[src/rtl/cpu_run_ctrl_pkg.sv]
// rtl/cpu_run_ctrl_pkg.sv - shared opcodes and state encoding for CPU run control
//
// Purpose: monitor command opcodes and the run-control state encoding. The
// monitor command decoder also imports this package, so the opcode values
// are fixed here.
// Contents:
//   OP_RUN / OP_STEP / OP_HALT / OP_BRK  2-bit command opcodes
//   run_state_e                          run-control FSM states
package cpu_run_ctrl_pkg;

  localparam logic [1:0] OP_RUN  = 2'd0;
  localparam logic [1:0] OP_STEP = 2'd1;
  localparam logic [1:0] OP_HALT = 2'd2;
  localparam logic [1:0] OP_BRK  = 2'd3;

  typedef enum logic [2:0] {
    ST_IDLE       = 3'd0,
    ST_WAIT_CALIB = 3'd1,
    ST_RUN        = 3'd2,
    ST_STEP       = 3'd3,
    ST_HALTING    = 3'd4
  } run_state_e;

endpackage

[src/rtl/cpu_run_ctrl.sv]
// rtl/cpu_run_ctrl.sv - run-control initiator driving the CPU start/quit interface
//
// Purpose: accepts decoded monitor commands (run, N-step, halt, breakpoint),
// waits for DRAM calibration, issues one-cycle cpu_start / quit_cmd pulses,
// counts retired instructions in step mode, matches the retired PC against a
// breakpoint, and waits for the pipeline stall before returning to idle.
// Ports:
//   clk, rst_n            clock, asynchronous active-low reset
//   init_calib_complete   DRAM calibration done
//   cmd_valid/cmd_ready   command handshake; cmd_op, cmd_data command payload
//   stall                 pipeline stall from the CPU status block
//   inst_retire/pc_retire retirement strobe and PC
//   cpu_start, quit_cmd   registered single-cycle pulses to the CPU status block
//   running               state is RUN or STEP
//   break_hit, halt_tmo   sticky cause flags for the last halt
//   done                  one-cycle pulse on return to idle
module cpu_run_ctrl
  import cpu_run_ctrl_pkg::*;
#(
  parameter int STEP_W   = 16,
  parameter int HALT_TMO = 15
) (
  input  logic        clk,
  input  logic        rst_n,
  input  logic        init_calib_complete,
  input  logic        cmd_valid,
  output logic        cmd_ready,
  input  logic [1:0]  cmd_op,
  input  logic [31:0] cmd_data,
  input  logic        stall,
  input  logic        inst_retire,
  input  logic [31:0] pc_retire,
  output logic        cpu_start,
  output logic        quit_cmd,
  output logic        running,
  output logic        break_hit,
  output logic        halt_tmo,
  output logic        done
);

  localparam int TMO_W = (HALT_TMO < 1) ? 1 : $clog2(HALT_TMO + 1);
  localparam logic [TMO_W-1:0] TMO_LAST = TMO_W'(HALT_TMO);

  run_state_e        state_q, state_d;
  logic [STEP_W-1:0] step_cnt_q, step_cnt_d;
  logic [TMO_W-1:0]  tmo_cnt_q, tmo_cnt_d;
  logic [31:0]       brk_pc_q, brk_pc_d;
  logic              brk_en_q, brk_en_d;
  logic              pend_step_q, pend_step_d;
  logic              cpu_start_q, cpu_start_d;
  logic              quit_cmd_q, quit_cmd_d;
  logic              break_hit_q, break_hit_d;
  logic              halt_tmo_q, halt_tmo_d;
  logic              done_q, done_d;

  logic              accept;
  logic [STEP_W-1:0] step_count;
  logic              brk_match;
  logic              step_last;
  logic              halt_req;
  logic              go;
  logic              go_step;

  assign cmd_ready  = (state_q == ST_IDLE) || (state_q == ST_RUN) || (state_q == ST_STEP);
  assign running    = (state_q == ST_RUN) || (state_q == ST_STEP);
  assign accept     = cmd_valid & cmd_ready;
  assign step_count = cmd_data[STEP_W-1:0];

  // Compares use the breakpoint registers as they were before this cycle's
  // BRK command, so a BRK arriving with a retire does not match that retire.
  assign brk_match  = inst_retire & brk_en_q & (pc_retire == brk_pc_q);
  assign step_last  = inst_retire & (step_cnt_q == STEP_W'(1));

  assign cpu_start  = cpu_start_q;
  assign quit_cmd   = quit_cmd_q;
  assign break_hit  = break_hit_q;
  assign halt_tmo   = halt_tmo_q;
  assign done       = done_q;

  always_comb begin
    state_d     = state_q;
    step_cnt_d  = step_cnt_q;
    tmo_cnt_d   = tmo_cnt_q;
    brk_pc_d    = brk_pc_q;
    brk_en_d    = brk_en_q;
    pend_step_d = pend_step_q;
    cpu_start_d = 1'b0;
    quit_cmd_d  = 1'b0;
    break_hit_d = break_hit_q;
    halt_tmo_d  = halt_tmo_q;
    done_d      = 1'b0;
    halt_req    = 1'b0;
    go          = 1'b0;
    go_step     = 1'b0;

    // BRK is serviced in every ready state and never changes state.
    if (accept && (cmd_op == OP_BRK)) begin
      brk_pc_d = {cmd_data[31:2], 2'b00};
      brk_en_d = cmd_data[0];
    end

    case (state_q)
      ST_IDLE: begin
        if (accept) begin
          case (cmd_op)
            OP_RUN: begin
              go          = 1'b1;
              break_hit_d = 1'b0;
              halt_tmo_d  = 1'b0;
            end
            OP_STEP: begin
              if (step_count == '0) begin
                done_d = 1'b1;
              end else begin
                go          = 1'b1;
                go_step     = 1'b1;
                step_cnt_d  = step_count;
                break_hit_d = 1'b0;
                halt_tmo_d  = 1'b0;
              end
            end
            OP_HALT: done_d = 1'b1;
            default: ;
          endcase
        end
        // The RUN/STEP choice is remembered so WAIT_CALIB knows where to go.
        if (go) begin
          pend_step_d = go_step;
          if (init_calib_complete) begin
            state_d     = go_step ? ST_STEP : ST_RUN;
            cpu_start_d = 1'b1;
          end else begin
            state_d = ST_WAIT_CALIB;
          end
        end
      end

      ST_WAIT_CALIB: begin
        if (init_calib_complete) begin
          state_d     = pend_step_q ? ST_STEP : ST_RUN;
          cpu_start_d = 1'b1;
        end
      end

      ST_RUN, ST_STEP: begin
        if (!init_calib_complete) begin
          // The CPU stops itself on calibration loss; no quit is sent.
          state_d = ST_IDLE;
          done_d  = 1'b1;
        end else begin
          if ((state_q == ST_STEP) && inst_retire && (step_cnt_q != '0)) begin
            step_cnt_d = step_cnt_q - STEP_W'(1);
          end
          halt_req = (accept && (cmd_op == OP_HALT)) || brk_match ||
                     ((state_q == ST_STEP) && step_last);
          if (halt_req) begin
            quit_cmd_d = 1'b1;
            state_d    = ST_HALTING;
            tmo_cnt_d  = '0;
            if (brk_match) begin
              break_hit_d = 1'b1;
            end
          end
        end
      end

      ST_HALTING: begin
        if (!init_calib_complete || stall) begin
          state_d = ST_IDLE;
          done_d  = 1'b1;
        end else if (tmo_cnt_q == TMO_LAST) begin
          halt_tmo_d = 1'b1;
          state_d    = ST_IDLE;
          done_d     = 1'b1;
        end else begin
          tmo_cnt_d = tmo_cnt_q + TMO_W'(1);
        end
      end

      default: state_d = ST_IDLE;
    endcase
  end

  always_ff @(posedge clk or negedge rst_n) begin
    if (!rst_n) begin
      state_q     <= ST_IDLE;
      step_cnt_q  <= '0;
      tmo_cnt_q   <= '0;
      brk_pc_q    <= '0;
      brk_en_q    <= 1'b0;
      pend_step_q <= 1'b0;
      cpu_start_q <= 1'b0;
      quit_cmd_q  <= 1'b0;
      break_hit_q <= 1'b0;
      halt_tmo_q  <= 1'b0;
      done_q      <= 1'b0;
    end else begin
      state_q     <= state_d;
      step_cnt_q  <= step_cnt_d;
      tmo_cnt_q   <= tmo_cnt_d;
      brk_pc_q    <= brk_pc_d;
      brk_en_q    <= brk_en_d;
      pend_step_q <= pend_step_d;
      cpu_start_q <= cpu_start_d;
      quit_cmd_q  <= quit_cmd_d;
      break_hit_q <= break_hit_d;
      halt_tmo_q  <= halt_tmo_d;
      done_q      <= done_d;
    end
  end

endmodule

[config.mk]
export PLATFORM = ihp-sg13g2
export DESIGN_NAME = cpu_run_ctrl
export DESIGN_NICKNAME = d
export VERILOG_FILES = /design/src/rtl/cpu_run_ctrl_pkg.sv /design/src/rtl/cpu_run_ctrl.sv
export SDC_FILE = /design/constraint.sdc
export NUM_CORES = 1
export LEC_CHECK = 0
export ABC_AREA = 1
export BUFFER_PORTS_ARGS = -buffer_cell sg13g2_buf_2
export CAP_MARGIN = 20
export CORE_ASPECT_RATIO = 0.5
export CORE_MARGIN = 24
export CORE_UTILIZATION = 30
export CTS_CLUSTER_DIAMETER = 30
export CTS_CLUSTER_SIZE = 5
export DETAILED_ROUTE_END_ITERATION = 10
export PLACE_DENSITY = 0.45
export SLEW_MARGIN = 40
export SYNTH_ARGS = -nofsm -noshare
export SYNTH_HDL_FRONTEND = slang
export SYNTH_SLANG_ARGS = --single-unit
[constraint.sdc]
create_clock -name clk -period 3.5 [get_ports clk]
set_input_delay 0.35 -clock clk [delete_from_list [all_inputs] [get_ports clk]]
set_output_delay 0.35 -clock clk [all_outputs]
set_load 0.02 [all_outputs]
==> impl_summary.log, run 1 <==
INFO  metric totalWireLength = 14400 um
INFO  metric drt_iter0_drc = 91
INFO  metric mappedNetlistNets = between 500 and 600
INFO  metric die_h = approximately 150 um
INFO  metric dpl.cell_count = roughly 530
INFO  metric power.leakage = roughly 820 nW
INFO  metric numPortBuffers = 78
INFO  metric rows = 26
INFO  metric synth_seq_cells = 60
INFO  metric metal3_wirelength = 6250 um
INFO  metric drive_above_1_share = 0.190
INFO  metric finish.net_count = about 620
INFO  metric post-synth-top-count-cell = sg13g2_nand2_1
INFO  metric syn-mean-instance-area = 14.6 um^2
INFO  metric library_cell_contributing_the_largest_single_delay_on_the_critical_path = sg13g2_nor3_1
INFO  metric cts-resized-gates = 0
INFO  metric synth.area.mux_share = 0.0565
INFO  metric synth-main-ff-cell = sg13g2_dfrbpq_1
INFO  metric achievable-frequency = between 0.5 and 0.6 GHz
INFO  metric wl_metal2 = roughly 8100 um
INFO  metric yosys-top-cells-count = 111 x sg13g2_nand2_1, 60 x sg13g2_dfrbpq_1, 51 x sg13g2_nor2_1, 43 x sg13g2_inv_1, 29 x sg13g2_xnor2_1
INFO  metric timing.max_cap.violations = 0
INFO  metric fanout_violations = 1
INFO  metric fin_worst_skew = approximately 0.005 ns
INFO  metric detail_route.first_pass.iterations = 4
INFO  metric fin_tns_setup = 0 ns
INFO  metric tritoncts.num_buffers = 17
INFO  metric share_of_yosys_cell_area_claimed_by_the_top_area_cell_type = 0.458
INFO  metric grt_antenna_before_repair = 0
INFO  metric grt_pass1_wl = between 20000 and 25000 um
INFO  metric die_area = around 39000 um^2
INFO  metric syn-cell-area = around 6400 um^2
INFO  metric dominant_combinational_cell_family_by_area_after_synthesis = simple AND/OR/NAND/NOR gates
INFO  metric final_cells = ~550
INFO  metric metal4WireLength = between 50 and 60 um
INFO  metric n_fill_cell = between 1k and 1.5k
INFO  metric cell_repeated_most_along_the_worst_path = sg13g2_buf_1
INFO  metric synth.yosys.warnings = 1
INFO  metric layout.area.seq = 2940 um^2
INFO  metric floorplan.die.width = 255 um
INFO  metric cts_tree = done
INFO  metric timing.final.max_slew_violations = 0
INFO  metric register_area_share_after_synthesis = 0.458
INFO  metric clockBufferDepth = 2
INFO  metric cts_hold_repair.buffers = 0
INFO  metric post_synth_xor_area_fraction = 0.0678
INFO  metric fin_hold_ws = 0.239 ns
INFO  metric cp-start-kind = flop
INFO  metric route.detailed.drc = 0
INFO  metric post_synth_main_area_contributors = sg13g2_dfrbpq_1 46%, sg13g2_nand2_1 13%, sg13g2_xnor2_1 6.6%
INFO  metric violations = max-fanout violations
INFO  metric cp_cell_sequence = nor3_1, nand2b_1, nand3b_1, a21o_1, nor2_2, buf_1, buf_1, buf_1, o21ai_1
INFO  metric area_growth = 22.5%
INFO  metric hold_viol_final = 0
INFO  metric synth_compound_gate_area_share = 0.0791
INFO  metric timing.slew.headroom = 0.804
INFO  metric finalSetupViolations = 0
INFO  metric post_synth_num_cell_types = 28
INFO  metric place_hpwl = 12000 um
INFO  metric post_synth_inst_count = 440
INFO  metric ff2ff_setup_slack = 1.71 ns
INFO  metric fp.coreArea = between 20000 and 25000 um^2
INFO  metric routed_wire_length_per_instance = roughly 26 um
INFO  metric worst_setup_hold_path_clk_slew = roughly 0.030 ns
INFO  metric initial_utilization = 0.316
INFO  metric crit_arrival = around 2.0 ns
INFO  metric ios = about 80
INFO  metric cpPeakStageDelay = between 0.4 and 0.5 ns
INFO  metric rsz0062_at_grt = no
INFO  metric clk-insertion-delay-late = 0.29 ns
INFO  metric grt_remaining_overflow = 0
INFO  metric critical_path_class = reg -> reg
INFO  metric place_area = around 7000 um^2
INFO  metric min_path_type = in -> reg
INFO  metric synthSimpleGateAreaFrac = 0.267
INFO  metric n_antenna_cell = 0
INFO  metric dp_slack = between 1.5 and 2 ns
INFO  metric timing.critical_path.required = ~3.7 ns
INFO  metric clock_sinks = 60
INFO  metric vias_per_instance = 5.38
INFO  metric run_status = finished, violations left
INFO  metric worst_path_dominant_cell_family = simple AND/OR/NAND/NOR gates
INFO  metric worst-path-buf-inv = 3
INFO  metric ctsHtreeMaxLevel = 4
INFO  metric final_design_area_no_fill = ~8000 um^2
INFO  metric worstPathMaxFanout = 8
INFO  metric grt_max_degree = 17
INFO  metric finalWeightedCongestion = a little under 0.5
INFO  metric ctsRootBufferMaster = sg13g2_buf_8
INFO  metric time_the_worst_path_needs_with_i_o_delays_and_setup = roughly 1.8 ns
INFO  metric globalRouteTotalUtil = 0.0512
INFO  metric worst_ir_drop_vdd = approximately 6400 uV
INFO  metric worstMarginPinSlew = 0.491 ns
INFO  metric ant_nets = 0
INFO  metric postCtsSetupRepairBufs = 0
INFO  metric tapCellCount = 0
INFO  metric crit_path_end_kind = flop
INFO  metric multi_input_area = 3020 um^2
INFO  metric synth_top_area_cell = sg13g2_dfrbpq_1
INFO  metric setup_ws = around 1.7 ns
INFO  metric grt_pass1_vias = between 3k and 4k
INFO  metric pwr_density_cell = approximately 420 nW/um^2
INFO  metric fin_crit_sh = 0.512
INFO  metric vias = 2948
layout by cell type (no fill, tap or decap), types with 2 or more instances in the layout:
| master | Yosys | routed |
|---|---|---|
| sg13g2_nand2_1 | 111 | 111 |
| sg13g2_buf_2 | 1 | 78 |
| sg13g2_dfrbpq_1 | 60 | 60 |
| sg13g2_nor2_1 | 51 | 51 |
| sg13g2_inv_1 | 43 | 47 |
| sg13g2_xnor2_1 | 29 | 29 |
| sg13g2_o21ai_1 | 27 | 27 |
| sg13g2_buf_1 | 9 | 23 |
| sg13g2_a21oi_1 | 20 | 20 |
| sg13g2_mux2_1 | 20 | 20 |
| sg13g2_nand3_1 | 18 | 18 |
| sg13g2_buf_16 | 2 | 16 |
| sg13g2_nor2b_1 | 8 | 8 |
| sg13g2_nand2b_1 | 8 | 8 |
| sg13g2_nor3_1 | 7 | 7 |
| sg13g2_nand3b_1 | 5 | 5 |
| sg13g2_a22oi_1 | 5 | 5 |
| sg13g2_nand2_2 | 3 | 3 |
| sg13g2_inv_4 | 2 | 2 |
| sg13g2_nand4_1 | 2 | 2 |
| sg13g2_nor2_2 | 2 | 2 |
worst register-to-register path, stage by stage, from the launching register on:
cell             delay [ns]
sg13g2_dfrbpq_1        0.23
sg13g2_nor3_1          0.43
sg13g2_nand2b_1        0.17
sg13g2_nand3b_1        0.09
sg13g2_a21o_1          0.10
sg13g2_nor2_2          0.08
sg13g2_buf_1           0.15
sg13g2_buf_1           0.16
sg13g2_buf_1           0.17
sg13g2_o21ai_1         0.10
cells by family (layout without fill, tap and decap cells):
kind of cell              Yosys count  in the layout
and+or+nand+nor                   217            217
DFF                                60             60
buffers and inverters              59            167
AOI/OAI and AO/OA                  54             54
xor gates and xnor gates           30             30
muxes                              20             20
worst paths after layout:
kind,start,end,depth (start not counted)
setup / recovery,state_q[0]$_DFFE_PN0P_,step_cnt_q[5]$_DFFE_PN0P_,9
hold / removal,cmd_data[28],brk_pc_q[28]$_DFFE_PN0P_,3
setup reg to reg,state_q[0]$_DFFE_PN0P_,step_cnt_q[5]$_DFFE_PN0P_,9
hold reg to reg,halt_tmo$_DFFE_PN0P_,halt_tmo$_DFFE_PN0P_,2
max in group asynchronous,rst_n,step_cnt_q[9]$_DFFE_PN0P_,4
min in group asynchronous,rst_n,brk_pc_q[22]$_DFFE_PN0P_,1
power breakdown:
part | total (mW) | internal, mW | switching, mW
Sequential | 1.49 | 1.36 | 0.130
Combinational | 0.826 | 0.359 | 0.467
Clock | 0.954 | 0.686 | 0.268
Total | 3.27 | 2.40 | 0.865
per-stage QoR:
stage               total power, mW   util
global route                   3.47  0.388
CTS                            3.30  0.388
floorplan                      2.16      -
detailed placement             2.33  0.350
finish                         3.27  0.388
global placement               2.34  0.350
metal layers:
| layer | GRT usage | share of wire | up-vias |
|---|---|---|---|
| Metal5 | 0 | 0 | - |
| Metal2 | 0.125 | 0.56 | 1270 |
| Metal1 | - | - | 1666 |
| Metal3 | 0.0840 | 0.43 | 12 |
| Metal4 | 0 | 0.0037 | 0 |
registers in the layout, summed over array words and instances (netlist names):
name,cells
state_q,3
quit_cmd,1
brk_pc_q,30
tmo_cnt_q,4
cpu_start,1
break_hit,1
halt_tmo,1
brk_en_q,1
step_cnt_q,16
pend_step_q,1
done,1
layout make-up:
cell class | instances | area share
multi-input cells | 321 | 0.384
flip-flops and latches | 60 | 0.374
repair buffers | 101 | 0.111
clock buffers | 17 | 0.0953
inverters | 45 | 0.0325
clock inverters | 4 | 0.00277
Power figures use the tool's default switching activity.
==> inputs of run 2 (changes only) <==
==> constraint.sdc (replaced) <==
create_clock -name clk -period 1.8 [get_ports clk]
set_input_delay 0.18 -clock clk [delete_from_list [all_inputs] [get_ports clk]]
set_output_delay 0.18 -clock clk [all_outputs]
set_load 0.02 [all_outputs]
==> impl_summary.log, run 2 (same netlist as run 1, synthesis figures left out) <==
INFO  metric hold_viol_final = 0
INFO  metric fin_crit_sh = 0.809
INFO  metric crit-reg2reg-launch = state_q[1]$_DFFE_PN0P_
INFO  metric finalWeightedCongestion = approximately 0.5
INFO  metric globalRouteTotalUtil = 0.0507
INFO  metric initial_utilization = 0.316
INFO  metric grt_util_metal3 = 0.0877
INFO  metric fin_tns_setup = 0 ns
INFO  metric die_area = a little under 40000 um^2
INFO  metric worstPathMaxFanout = 8
INFO  metric fraction_of_metal4_tracks_used_by_global_routing = 0
INFO  metric fin_worst_skew = ~0.0063 ns
INFO  metric timing.slew.headroom = 0.871
INFO  metric grt_antenna_before_repair = 0
INFO  metric clk-insertion-delay-late = 0.29 ns
INFO  metric achievable-frequency = between 0.6 and 0.7 GHz
INFO  metric rows = 26
INFO  metric timing.critical_path.required = 1.95 ns
INFO  metric finish.net_count = approximately 620
INFO  metric critical_path_class = reg -> reg
INFO  metric drt_iter0_drc = between 100 and 150
INFO  metric fp.coreArea = 20300 um^2
INFO  metric run_status = finished, violations left
INFO  metric finalSetupViolations = 0
INFO  metric place_hpwl = 11900 um
INFO  metric grt_pass1_wl = between 20000 and 25000 um
INFO  metric crit_arrival = 1.61 ns
INFO  metric min_path_type = in -> reg
INFO  metric ant_nets = 0
INFO  metric floorplan.die.width = around 250 um
INFO  metric pwr_density_cell = approximately 800 nW/um^2
INFO  metric detail_route.first_pass.iterations = 4
INFO  metric most_crowded_layer_after_global_routing = Metal2
INFO  metric crit_path_end_kind = flop
INFO  metric worst_setup_hold_path_clk_slew = approximately 0.030 ns
INFO  metric numPortBuffers = 78
INFO  metric clockBufferDepth = 2
INFO  metric tapCellCount = 0
INFO  metric timing.final.max_slew_violations = 0
INFO  metric vias_per_instance = between 5 and 6
INFO  metric p_switching = 1.66 mW
INFO  metric most_flop_heavy_register = brk_pc_q
INFO  metric dpl.cell_count = ~530
INFO  metric seq_power_share = 0.453
INFO  metric ctsHtreeMaxLevel = 4
INFO  metric cts_tree = done
INFO  metric commonest_non_fill_non_tap_cell_in_the_layout = sg13g2_nand2_1
INFO  metric power_switching_share = 0.262
INFO  metric fin_hold_ws = roughly 0.079 ns
INFO  metric time_the_worst_path_needs_with_i_o_delays_and_setup = 1.46 ns
INFO  metric p_clk_frac = 0.290
INFO  metric hold_path.startpoint = cmd_data[16]
INFO  metric comb_power_share = 0.257
INFO  metric routed_wire_length_per_instance = 26.0 um
INFO  metric grt_remaining_overflow = 0
INFO  metric fanout_violations = 1
INFO  metric grt_max_degree = 17
INFO  metric clock_sinks = 60
INFO  metric ios = between 70 and 80
INFO  metric power.leakage = roughly 800 nW
INFO  metric violations = max-fanout violations
INFO  metric drive_above_1_share = 0.197
INFO  metric worstMarginPinSlew = between 0.3 and 0.4 ns
INFO  metric cp-start-kind = flop
INFO  metric area_growth = 23.5%
INFO  metric ctsRootBufferMaster = sg13g2_buf_8
INFO  metric largest_reg_flops = 30
INFO  metric grt_pass1_vias = 3338
INFO  metric rsz0062_at_grt = no
INFO  metric layout_common_cells = 111 x sg13g2_nand2_1, 79 x sg13g2_buf_2, 60 x sg13g2_dfrbpq_1
INFO  metric route.detailed.drc = 0
INFO  metric die_h = 151 um
INFO  metric n_antenna_cell = 0
INFO  metric final_cells = between 500 and 600
INFO  metric timing.max_cap.violations = 0
INFO  metric vias = between 2k and 3k
INFO  metric metal2_track_usage_gr = 0.118
INFO  metric internal_power = between 4 and 5 mW
INFO  metric crit_path_start = state_q[1]$_DFFE_PN0P_
INFO  metric totalWireLength = 14400 um
INFO  metric worst_ir_drop_vdd = between 10000 and 15000 uV
INFO  metric tritoncts.num_buffers = 17
INFO  metric layout_top_registers = brk_pc_q x30, step_cnt_q x16, tmo_cnt_q x4
==> run 2: cell types whose count changed in the layout (fill, tap and decap cells not counted), sizes merged <==
| cell | change |
|---|---|
| buf | +5 |
==> run 2: cell type report <==
| class | instances | area [um^2] |
|---|---|---|
| Inverter | 45 | 256 |
| Sequential cell | 60 | 2940 |
| Timing Repair Buffer | 106 | 934 |
| Clock inverter | 4 | 21.8 |
| Clock buffer | 17 | 749 |
| Fill cell | 1318 | 12400 |
| Multi-Input combinational cell | 321 | 3020 |
==> run 2: metal layers <==
layer / routed length [um] / share of wire
Metal2: 7690 / 0.54
Metal3: 6620 / 0.46
Metal4: 49 / 0.0034
Metal5: 0 / 0
==> run 2: path summary, 6_finish.rpt <==
check | depth (start not counted) | to | slack [ns]
max in group asynchronous | 3 | step_cnt_q[12]$_DFFE_PN0P_ | 1.20
worst min register to register | 2 | halt_tmo$_DFFE_PN0P_ | 0.29
worst min-delay path | 2 | brk_pc_q[16]$_DFFE_PN0P_ | 0.08
min in group asynchronous | 1 | brk_pc_q[16]$_DFFE_PN0P_ | 0.09
worst max register to register | 10 | step_cnt_q[3]$_DFFE_PN0P_ | 0.34
worst max-delay path | 10 | step_cnt_q[3]$_DFFE_PN0P_ | 0.34
==> run 2: critical path, stage by stage, from the launching register on <==
cell and delay (ns):
sg13g2_dfrbpq_1 0.18, sg13g2_inv_1 0.07, sg13g2_nor2_2 0.11, sg13g2_inv_4 0.06
sg13g2_nor2_1 0.05, sg13g2_nand3b_1 0.14, sg13g2_a21o_1 0.15, sg13g2_nor2_2 0.20
sg13g2_buf_1 0.23, sg13g2_nand2_1 0.08, sg13g2_o21ai_1 0.04
==> run 2: timing repair <==
| action | 4_1_cts | 5_1_grt |
|---|---|---|
| hold buffers | 0 | 0 |
| setup endpoints to repair | 0 | 3 |
| setup buffers | 0 | 0 |
| resized for setup | 0 | 1 |
==> run 2: metrics by stage <==
stage | util | total power [mW] | area, um^2 | setup slack [ns]
6_report | 0.391 | 6.35 | 7930 | 0.343
5_1_grt | 0.391 | 6.74 | 7930 | 0.206
4_1_cts | 0.391 | 6.41 | 7920 | 0.199
3_5_place_dp | 0.353 | 4.54 | 7150 | 0.196
3_3_place_gp | 0.353 | 4.55 | 7150 | 0.166
2_1_floorplan | - | 4.20 | 6420 | 0.546
==> run 2: power groups by stage <==
| stage | logic [mW] | clock network [mW] | registers, mW |
|---|---|---|---|
| 4_1_cts | 1.65 | 1.88 | 2.89 |
| 3_5_place_dp | 1.64 | 0 | 2.90 |
| 5_1_grt | 1.86 | 1.95 | 2.94 |
| 2_1_floorplan | 1.37 | 0 | 2.84 |
| 3_3_place_gp | 1.65 | 0 | 2.90 |
| 6_report | 1.63 | 1.84 | 2.88 |
==> inputs of run 3 (changes only) <==
--- a/config.mk
+++ b/config.mk
@@ -14,7 +14,7 @@
 export CTS_CLUSTER_DIAMETER = 30
 export CTS_CLUSTER_SIZE = 5
 export DETAILED_ROUTE_END_ITERATION = 10
-export PLACE_DENSITY = 0.45
+export PLACE_DENSITY = 0.46
 export SLEW_MARGIN = 40
 export SYNTH_ARGS = -nofsm -noshare
 export SYNTH_HDL_FRONTEND = slang
==> constraint.sdc (replaced) <==
create_clock -name clk -period 1.3 [get_ports clk]
set_input_delay 0.13 -clock clk [delete_from_list [all_inputs] [get_ports clk]]
set_output_delay 0.13 -clock clk [all_outputs]
set_load 0.02 [all_outputs]
==> impl_summary.log, run 3 (same netlist as run 1, synthesis figures left out) <==
INFO  metric run_status = finished, violations left
INFO  metric violations = max-fanout violations
INFO  metric die_area = between 30000 and 40000 um^2
INFO  metric layout_top_registers = brk_pc_q x30, step_cnt_q x16, tmo_cnt_q x4
INFO  metric finalSetupViolations = 0
INFO  metric finalWeightedCongestion = 0.500
INFO  metric layout_common_cells = 94 x sg13g2_nand2_1, 86 x sg13g2_buf_2, 57 x sg13g2_dfrbpq_1
INFO  metric fin_tns_setup = 0 ns
INFO  metric cpPeakStageDelay = 0.19 ns
INFO  metric min_path_type = in -> reg
INFO  metric hold_viol_final = 0
INFO  metric total_power = 9.31 mW
INFO  metric totalWireLength = around 15000 um
INFO  metric cp_cell_sequence = nor2_2, nand3_1, nor3_2, nand3_1, a21oi_2, nor2_2, buf_8, inv_8, nand2_2, nand2_2
INFO  metric pwr_density_cell = 1090 nW/um^2
INFO  metric clockBufferDepth = 2
INFO  metric tapCellCount = 0
INFO  metric finish.net_count = approximately 670
INFO  metric fin_crit_sh = 0.956
INFO  metric dpl.cell_count = approximately 560
INFO  metric fin_worst_skew = around 0.0051 ns
INFO  metric timing.max_cap.violations = 0
INFO  metric numPortBuffers = between 70 and 80
INFO  metric floorplan.die.width = 255 um
INFO  metric n_antenna_cell = 0
INFO  metric fin_hold_ws = ~0.036 ns
INFO  metric ios = 79
INFO  metric library_cell_contributing_the_largest_single_delay_on_the_critical_path = sg13g2_dfrbpq_2
INFO  metric ctsHtreeMaxLevel = 4
INFO  metric worstMarginPinSlew = 0.247 ns
INFO  metric cts_tree = done
INFO  metric crit_arrival = between 1 and 1.5 ns
INFO  metric wl_metal2 = approximately 8000 um
INFO  metric most_flop_heavy_register = brk_pc_q
INFO  metric fp.coreArea = around 20000 um^2
INFO  metric grt_pass1_wl = approximately 22000 um
INFO  metric grt_max_degree = 17
INFO  metric die_h = between 150 and 200 um
INFO  metric dp_slack = -0.0498 ns
INFO  metric ctsRootBufferMaster = sg13g2_buf_8
INFO  metric timing.final.max_slew_violations = 0
INFO  metric clk-insertion-delay-late = between 0.2 and 0.3 ns
INFO  metric worstPathMaxFanout = 6
INFO  metric achievable-frequency = roughly 0.80 GHz
INFO  metric metal3_wirelength = about 6700 um
INFO  metric critical_path_class = reg -> reg
INFO  metric worst_setup_hold_path_clk_slew = approximately 0.030 ns
INFO  metric metal4WireLength = 217 um
INFO  metric drive_above_1_share = 0.255
INFO  metric commonest_non_fill_non_tap_cell_in_the_layout = sg13g2_nand2_1
INFO  metric vias_per_instance = about 5.3
INFO  metric final_cells = 596
INFO  metric initial_utilization = 0.316
INFO  metric timing.critical_path.required = 1.47 ns
INFO  metric routed_wire_length_per_instance = ~25 um
INFO  metric grt_antenna_before_repair = 0
INFO  metric rsz0062_at_grt = yes
INFO  metric clock_sinks = 60
INFO  metric detail_route.first_pass.iterations = 4
INFO  metric setup_ws = around 0.057 ns
INFO  metric cp-start-kind = flop
INFO  metric worst_ir_drop_vdd = 14600 uV
INFO  metric grt_remaining_overflow = 0
INFO  metric route.detailed.drc = 0
INFO  metric power.leakage = approximately 790 nW
INFO  metric tritoncts.num_buffers = 17
INFO  metric place_hpwl = 12100 um
INFO  metric grt_pass1_vias = approximately 3.5k
INFO  metric time_the_worst_path_needs_with_i_o_delays_and_setup = roughly 1.2 ns
INFO  metric vias = between 3k and 4k
INFO  metric timing.slew.headroom = 0.901
INFO  metric largest_reg_flops = 30
INFO  metric globalRouteTotalUtil = 0.0520
INFO  metric area_growth = 33.0%
INFO  metric crit_path_end_kind = flop
INFO  metric rows = 26
INFO  metric drt_iter0_drc = ~120
INFO  metric fanout_violations = 1
INFO  metric ant_nets = 0
## run 3: stage by stage
step | cell area [um^2] | utilization
final | 8540 | 0.421
after global routing | 8540 | 0.421
after CTS | 8350 | 0.412
after detailed placement | 7450 | 0.367
after global placement | 7450 | 0.367
after floorplan | 6420 | -
## run 3: critical path: cells and delay by family (launching register included)
kind	cells	cell delay (ns)
AND/OR/NAND/NOR	7	0.67
flip-flops	1	0.19
buffers and inverters	2	0.15
AO/OA/AOI/OAI	1	0.10
## run 3: per-layer routing
| layer | part of all wire | vias up | global-route usage |
|---|---|---|---|
| Metal5 | 0 | - | 0 |
| Metal4 | 0.015 | 0 | 0 |
| Metal3 | 0.45 | 25 | 0.0880 |
| Metal2 | 0.54 | 1350 | 0.123 |
| Metal1 | - | 1759 | - |
## run 3: final timing paths
kind | slack [ns] | end | cells after the start | start
max in group asynchronous | 0.84 | step_cnt_q[4]$_DFFE_PN0P_ | 3 | rst_n
hold / removal | 0.04 | brk_pc_q[21]$_DFFE_PN0P_ | 2 | cmd_data[21]
setup / recovery | 0.06 | step_cnt_q[10]$_DFFE_PN0P_ | 10 | step_cnt_q[1]$_DFFE_PN0P_
setup reg to reg | 0.06 | step_cnt_q[10]$_DFFE_PN0P_ | 10 | step_cnt_q[1]$_DFFE_PN0P_
hold reg to reg | 0.28 | halt_tmo$_DFFE_PN0P_ | 2 | halt_tmo$_DFFE_PN0P_
min in group asynchronous | 0.13 | tmo_cnt_q[1]$_DFFE_PN0P_ | 1 | rst_n
## run 3: timing repair
action / 4_1_cts / 5_1_grt
cloned: 0 / 0
pin swaps: 0 / 15
setup buffers: 0 / 6
hold buffers: 7 / 0
endpoints found under the setup margin: 12 / 47
gates resized for setup: 3 / 37
endpoints found under the hold margin: 7 / 0
## run 3: area by class of cell
class / instances / area [um^2]
Clock buffer: 17 / 749
Clock inverter: 4 / 21.8
Fill cell: 1281 / 11700
Inverter: 45 / 269
Multi-Input combinational cell: 321 / 3120
Sequential cell: 60 / 2940
Timing Repair Buffer: 149 / 1430
## run 3: power breakdown
group	switching [mW]	internal [mW]	total [mW]
logic	1.44	1.32	2.75
registers	0.344	3.66	4.00
clock network	0.708	1.85	2.56
total	2.49	6.82	9.31
